--- src/rtl/pc_seq_pkg.sv ---
// Shared types and constants for the program-counter sequencer.
// Holds the FSM state enum and the priority encoding of the next-PC select.
package pc_seq_pkg;

  typedef enum logic [1:0] {
    S_BOOT,
    S_RUN,
    S_HALT
  } state_e;

  typedef enum logic [2:0] {
    SEL_HOLD,
    SEL_BOOT,
    SEL_SEQ,
    SEL_TARGET,
    SEL_TRAP
  } pc_sel_e;

  localparam logic [31:0] ILEN           = 32'd4;
  localparam logic [3:0]  CAUSE_MISALIGN = 4'd0;

  // In RUN: halt and stall both hold, then any redirect beats the sequential step.
  function automatic pc_sel_e next_pc_sel(input state_e state,
                                          input logic   halt_req,
                                          input logic   stall,
                                          input logic   resume,
                                          input logic   redirect,
                                          input logic   trap_hit);
    pc_sel_e sel;
    sel = SEL_HOLD;
    case (state)
      S_BOOT: sel = SEL_BOOT;
      S_HALT: sel = resume ? SEL_SEQ : SEL_HOLD;
      default: begin
        if (halt_req || stall) sel = SEL_HOLD;
        else if (redirect)     sel = trap_hit ? SEL_TRAP : SEL_TARGET;
        else                   sel = SEL_SEQ;
      end
    endcase
    return sel;
  endfunction

endpackage

--- src/rtl/pc_seq_target_sel.sv ---
// Redirect mux for the PC sequencer: jump beats branch, jump bit0 cleared,
// and a misaligned flag when the chosen target has bit1 set.
module pc_seq_target_sel
  import pc_seq_pkg::*;
(
  input  logic        jmp_valid,
  input  logic [31:0] jmp_target,
  input  logic        br_taken,
  input  logic [31:0] br_target,
  output logic [31:0] target,
  output logic        redirect,
  output logic        misaligned
);

  logic unused_jmp_bit0;

  assign unused_jmp_bit0 = jmp_target[0];

  assign target     = jmp_valid ? {jmp_target[31:1], 1'b0} : br_target;
  assign redirect   = jmp_valid | br_taken;
  assign misaligned = redirect & target[1];

endmodule

--- src/rtl/pc_sequencer.sv ---
// Program counter sequencer: boot entry, sequential/branch/jump/stall/halt, instret.
// Optional misaligned-target trap enabled by macro PC_SEQ_MISALIGN_TRAP_EN.
module pc_sequencer
  import pc_seq_pkg::*;
#(
  parameter logic [31:0] RESET_VECTOR   = 32'h0000_0000,
  parameter logic [31:0] TRAP_VECTOR    = 32'h0000_0100,
  parameter int          BOOT_FROM_PORT = 1,
  parameter int          CNT_W          = 32
) (
  input  logic             clk,
  input  logic             rst_n,
  input  logic [31:0]      boot_addr,
  input  logic             stall,
  input  logic             br_taken,
  input  logic [31:0]      br_target,
  input  logic             jmp_valid,
  input  logic [31:0]      jmp_target,
  input  logic             halt_req,
  input  logic             resume,
  output logic [31:0]      pc_addr,
  output logic [31:0]      pc_plus4,
  output logic             pc_valid,
  output logic [CNT_W-1:0] instret,
  output logic             trap_valid,
  output logic [31:0]      epc
);

  state_e           state, next_state;
  pc_sel_e          sel;
  logic [31:0]      pc, next_pc;
  logic [31:0]      sel_target, redirect_pc, boot_pc;
  logic             redirect, misaligned, trap_hit, retire;
  logic [CNT_W-1:0] instret_q;

  pc_seq_target_sel u_target_sel (
    .jmp_valid  (jmp_valid),
    .jmp_target (jmp_target),
    .br_taken   (br_taken),
    .br_target  (br_target),
    .target     (sel_target),
    .redirect   (redirect),
    .misaligned (misaligned)
  );

`ifdef PC_SEQ_MISALIGN_TRAP_EN
  assign trap_hit    = misaligned;
  assign redirect_pc = sel_target;
`else
  logic unused_misaligned;
  assign unused_misaligned = misaligned;
  assign trap_hit    = 1'b0;
  assign redirect_pc = {sel_target[31:2], 2'b00};
`endif

  assign boot_pc  = (BOOT_FROM_PORT != 0) ? boot_addr : RESET_VECTOR;
  assign pc_plus4 = pc + ILEN;
  assign pc_addr  = pc;
  assign pc_valid = (state == S_RUN);
  assign instret  = instret_q;

  always_comb begin
    sel        = next_pc_sel(state, halt_req, stall, resume, redirect, trap_hit);
    next_pc    = pc;
    next_state = state;
    retire     = 1'b0;
    case (sel)
      SEL_BOOT:   next_pc = boot_pc;
      SEL_SEQ:    begin next_pc = pc_plus4;    retire = 1'b1; end
      SEL_TARGET: begin next_pc = redirect_pc; retire = 1'b1; end
      SEL_TRAP:   next_pc = TRAP_VECTOR;
      default:    next_pc = pc;
    endcase
    case (state)
      S_BOOT:  next_state = S_RUN;
      S_RUN:   if (halt_req) next_state = S_HALT;
      S_HALT:  if (resume)   next_state = S_RUN;
      default: next_state = S_BOOT;
    endcase
  end

  always_ff @(posedge clk or negedge rst_n) begin
    if (!rst_n) begin
      state     <= S_BOOT;
      pc        <= RESET_VECTOR;
      instret_q <= '0;
    end else begin
      state <= next_state;
      pc    <= next_pc;
      if (retire) instret_q <= instret_q + CNT_W'(1);
    end
  end

`ifdef PC_SEQ_MISALIGN_TRAP_EN
  logic [3:0]  trap_cause;
  logic [31:0] epc_q;
  logic        trap_valid_q;
  logic        unused_cause;

  // Cause is fixed today; kept so a future mcause output has a home.
  assign trap_cause   = CAUSE_MISALIGN;
  assign unused_cause = ^trap_cause;

  always_ff @(posedge clk or negedge rst_n) begin
    if (!rst_n) begin
      trap_valid_q <= 1'b0;
      epc_q        <= '0;
    end else begin
      trap_valid_q <= (sel == SEL_TRAP);
      if (sel == SEL_TRAP) epc_q <= pc;
    end
  end

  assign trap_valid = trap_valid_q;
  assign epc        = epc_q;
`else
  assign trap_valid = 1'b0;
  assign epc        = '0;
`endif

endmodule

--- config.mk ---
export PLATFORM = ihp-sg13g2
export DESIGN_NAME = pc_sequencer
export DESIGN_NICKNAME = d
export VERILOG_FILES = /design/src/rtl/pc_seq_pkg.sv /design/src/rtl/pc_seq_target_sel.sv /design/src/rtl/pc_sequencer.sv
export SDC_FILE = /design/constraint.sdc
export NUM_CORES = 1
export LEC_CHECK = 0
export BUFFER_PORTS_ARGS = -buffer_cell sg13g2_buf_2
export CAP_MARGIN = 20
export CORE_AREA = 20 20 153 156
export CTS_BUF_LIST = sg13g2_buf_4
export DETAILED_ROUTE_END_ITERATION = 16
export DIE_AREA = 0 0 173 176
export HOLD_SLACK_MARGIN = 0.08
export PLACE_DENSITY = 0.85
export SLEW_MARGIN = 0
export SYNTH_ARGS = -nofsm -noshare
export SYNTH_HDL_FRONTEND = slang
export SYNTH_SLANG_ARGS = --single-unit
--- constraint.sdc ---
create_clock -name clk -period 2.43 [get_ports clk]
set_clock_uncertainty 0.2 [all_clocks]
set_input_delay 0.3645 -clock clk [delete_from_list [all_inputs] [get_ports clk]]
set_output_delay 0.3645 -clock clk [all_outputs]
set_load 0.05 [all_outputs]
After elaboration in Yosys (flattened, before gate mapping). Cells that the tools add are included.

Bits in registers: 66. Input bits: 103. Output and inout bits: 130. Word-level logic and storage cells: 29.

Add/sub/neg operators: 2. Equality and inequality tests: 8. Mux-type cells: 10. Bitwise operators: 1. Reduce and logical (&&, ||, !) cells: 5.

Operators by type and width (count): $pmux 32 s4 (1); $add 32x1->32 const B (1); $add 32x3->32 const B (1); $mux 32 (1); $mux 2 (4); $eq 3x2->1 const B (2); $pmux 2 s3 (1); $ne 2x2->1 const B (2); $pmux 2 s2 (1); $reduce_bool 4->1 (1); $eq 3x1->1 const B (1); $eq 3x3->1 const B (1); $eq 2x1->1 const B (1); $eq 2x2->1 const B (1); $logic_not 2->1 (1); $mux 1 (2); $reduce_and 2->1 (1); $reduce_or 2->1 (1); $logic_or 1x1->1 (1); $or 1x1->1 (1).

Depth between registers and ports, before layout.
Word-level depth: 7. Gate-level depth with buffers: 9. Gate-level depth less buffers: 5.

Modules after synthesis. A second synthesis with hierarchy kept.

Cells, all modules: 579. Area, all modules: 8884.3 um^2.

By module, submodules not included: pc_sequencer (times used 1, cells each 538, area each 8091.4 um^2, sequential area each 3233.3 um^2); pc_seq_target_sel (times used 1, cells each 41, area each 792.9 um^2, sequential area each 0.0 um^2).

Worst setup path before layout. OpenSTA, ideal clock, no wires.

Path type: register to output. Start: reg pc[3], in the netlist pc_addr[3]. End: out pc_plus4[24]. Arrival time: 1.658 ns. Setup slack: 0.208 ns. Cell stages (with the launch flop): 7. Cell sequence: dfrbpq_1 -> buf_8 -> nand4_1 -> buf_4 -> nor4_2 -> nand4_1 -> xnor2_1.

Word-level cells in the longest chain between the ends: 1.

Ends and longest elaborated chain: start: declaration (line pc_sequencer.sv:31) `logic [31:0] pc, next_pc;`; start signal: assignment (line pc_sequencer.sv:89) `pc <= next_pc;`; $add 32x3->32 (line pc_sequencer.sv:57) `assign pc_plus4 = pc + ILEN;`; end: declaration (line pc_sequencer.sv:22) `output logic [31:0] pc_plus4,`.

Every way passes these cells.

Worst setup path after layout.
Start: reg pc[2], in the netlist pc_addr[2]. End: out pc_plus4[28].

The elaborated chain is that of the path after synthesis.

==> flow_metrics.tcl <==
set metrics [dict create \
    status "finished with violations" \
    violations "fanout limit" \
    avgSynthCellArea_sq_um 14.62 \
    die_h_um 176 \
    area_growth_pct 25.67 \
    drv_fanout 1 \
    tapCellCount 0 \
    path_clk_slew_ps 40 \
    metal4_usage_pct 0.1955 \
    ff_latch_area_sq_mm 0.003233 \
    synthCells 595 \
    wl_metal3_um 11360 \
    drt_iter0_drc 394 \
    cp_max_fo 8 \
    slew_headroom_pct 79.55 \
    ys_types 30 \
    ys.flop_type "dfrbpq_1" \
    port_buffers 195 \
    finalHoldViolCount 0 \
    grt_max_degree 17 \
    worst_slack_ps 160.0 \
    finalPower_mw 5.584 \
    r2r-end "pc_addr[25]$_DFFE_PN0P_" \
    cts_tree "done" \
    use_metal2_pct 26.96 \
    gp_congestion 0.6249 \
    min-delay-start "instret[14]$_DFFE_PN0P_" \
    grt_pass1_wl_um 36880 \
    pre_cts_slack_ps 294.9 \
    wl_metal2_um 12330 \
    yosys_warnings 1 \
    postRouteAntennaNets 0 \
    insertedDiodeCount 0 \
    ys_seq_area_share_pct 37.16 \
    ios 233 \
    drcViolationCount 0 \
    antenna_found_initial 0 \
    clock_latency_ps 290 \
    dieArea_sq_mm 0.03045 \
    r2r_setup_slack_ps 500 \
    clk_path_buf_depth 2 \
    rr_worst_depth 8 \
    worstMarginPinSlew_ps 512.9 \
    numClockSinks 66 \
    crit_path_end_kind "primary output" \
    vias 5065 \
    firstDrtPassIters 4 \
    reg2reg_from "state[0]$_DFFE_PN0P_" \
    nFillCells 921 \
    wl_um 25040 \
    placed_area_sq_mm 0.01040 \
    drv_cap 0 \
    cp.arrival_ps 1710 \
    path_class "reg2out" \
    setup_viol 0 \
    grt_use_metal3_pct 17.20 \
    start_kind "register" \
    grt_pass1_vias 5059 \
    drive_above_1_share_pct 27.27 \
    top_usage_layer "Metal2" \
    grt.overflow.total 0 \
    hold_depth 1 \
    core_region_area_sq_mm 0.01753 \
    worstPathRequired_ps 1870 \
    p_per_area_mw_per_mm2 510.6 \
    post-route-period-util_pct 93.42 \
    netlist_area_sq_mm 0.008702 \
    synth-seq-cells 66 \
    cts-root-buf "buf_4" \
    stdcell_area_sq_mm 0.01094 \
    multi_input_area_sq_mm 0.004610 \
    cts_buffers 17 \
    clock.fmax_ghz 0.4405 \
    dpl.hpwl_um 20510 \
    wl_per_cell_um 29.95 \
    std_cell_rows 35 \
    routed_via_density 6.059 \
    start_util_pct 49.65 \
    h-tree-depth 4 \
    max-vdd-ir-drop_mv 4.793 \
    hold_class "reg2reg" \
    slew_violations 0 \
    wl_metal4_um 1308 \
    die_width_um 173 \
    min_to "instret[14]$_DFFE_PN0P_" \
    gr-usage-all-layers_pct 10.78 \
    final.min_clock_period_ps 2270 \
    nets 927 \
    leakagePower_nw 473.1 \
]
## cells in the final DEF, fill, tap and decap left out
cell	instances
nand2_2	1
and2_1	9
nand3_1	28
nor4_1	2
nor4_2	8
and4_1	13
inv_1	50
or3_1	2
nor2b_1	4
nand4_1	33
buf_1	56
buf_2	200
tielo	33
xor2_1	18
nand2b_1	15
dlygate4sd3_1	6
nand2_1	26
a22oi_1	16
or2_1	8
dfrbpq_1	66
a21o_1	12
nor3_1	18
a221oi_1	8
xnor2_1	44
buf_4	18
nor3_2	1
mux2_1	31
nand3b_1	5
o21ai_1	46
nor2_1	28
a21oi_1	28
and3_1	3
## where the power goes
part / switching [mW] / total, mW / internal, mW
registers: 0.284 / 2.17 / 1.89
clock network: 0.290 / 0.562 / 0.272
logic: 2.00 / 2.85 / 0.851
## cell usage after synthesis (5+ instances only)
| master | n | area, sq um |
|---|---|---|
| mux2_1 | 31 | 562.5 |
| a21o_1 | 12 | 152.4 |
| nand2b_1 | 15 | 136.1 |
| xnor2_1 | 44 | 638.7 |
| o21ai_1 | 46 | 417.3 |
| a22oi_1 | 16 | 173.6 |
| nand3b_1 | 5 | 63.50 |
| nor2_1 | 28 | 203.2 |
| nor3_1 | 19 | 172.4 |
| nor4_1 | 5 | 54.43 |
| buf_1 | 75 | 544.3 |
| nor4_2 | 5 | 108.9 |
| buf_2 | 5 | 45.36 |
| dfrbpq_1 | 66 | 3233 |
| nand4_1 | 33 | 359.3 |
| nand3_1 | 28 | 254.0 |
| a21oi_1 | 28 | 254.0 |
| a221oi_1 | 8 | 116.1 |
| xor2_1 | 18 | 261.3 |
| and2_1 | 9 | 81.65 |
| and4_1 | 13 | 188.7 |
| nand2_1 | 27 | 196.0 |
| inv_1 | 36 | 196.0 |
| or2_1 | 8 | 72.58 |
## worst max-delay path: stages, from the launching register on
cell and delay, ps:
dfrbpq_1 270, and4_1 270, nand2_2 190, buf_1 140
nor3_1 220, xnor2_1 140, buf_2 180
## metal layers
layer / up-vias / part of all wire (%)
Metal1: 2527 / -
Metal2: 2330 / 49
Metal3: 205 / 45
Metal4: 3 / 5.2
Metal5: - / 0.14
## timing repair
action | 4_1_cts | 5_1_grt
hold buffers | 4 | 2
setup buffers | 1 | 7
endpoints found under the setup margin | 2 | 13
gates resized for setup | 1 | 5
pin swaps | 1 | 5
hold endpoints to repair | 4 | 2
## cell families (layout without fill, tap and decap cells)
kind of cell / count (synthesis) / after routing / synth area share [%]
compound gates: 110 / 110 / 12.80
xor+xnor: 62 / 62 / 10.34
other cells: 1 / 33 / 0.08341
simple gates: 204 / 204 / 22.87
mux: 31 / 31 / 6.464
flops: 66 / 66 / 37.16
buf+inv: 121 / 330 / 10.28
## layout make-up
class                           count  area share (%)
Clock inverter                     14          0.6969
Clock buffer                       17           2.257
Multi-Input combinational cell    407           42.16
Inverter                           36           1.792
Timing Repair Buffer              263           21.34
Sequential cell                    66           29.57
Tie cell                           33           2.190
## registers in the layout, indices dropped and copies added (netlist names)
register and count:
instret 32, pc_addr 32, state 2
## worst max path at each step
stage / start / endpoint / slack (ps) / cells past startpoint
3_5_place_dp: pc_addr[2]$_DFFE_PN0P_ / pc_plus4[24] / 290 / 6
6_report: pc_addr[2]$_DFFE_PN0P_ / pc_plus4[28] / 160 / 6
5_1_grt: pc_addr[2]$_DFFE_PN0P_ / pc_plus4[21] / -1 / 7
2_1_floorplan: pc_addr[3]$_DFFE_PN0P_ / pc_plus4[24] / 210 / 6
3_3_place_gp: pc_addr[12]$_DFFE_PN0P_ / pc_plus4[27] / 350 / 5
4_1_cts: pc_addr[12]$_DFFE_PN0P_ / pc_plus4[29] / 9 / 5
## through the flow
stage / hold WS [ps] / instances / utilization [%] / TNS [ps]
2_1_floorplan: 197.7 / 627 / - / 0
3_3_place_gp: 66.62 / 791 / 59.34 / 0
4_1_cts: 81.62 / 827 / 61.66 / 0
3_5_place_dp: 84.58 / 791 / 59.34 / 0
5_1_grt: 107.9 / 836 / 62.39 / -1.255
6_report: 95.49 / 836 / 62.39 / 0
No activity file was read; power rests on OpenSTA's default activity.
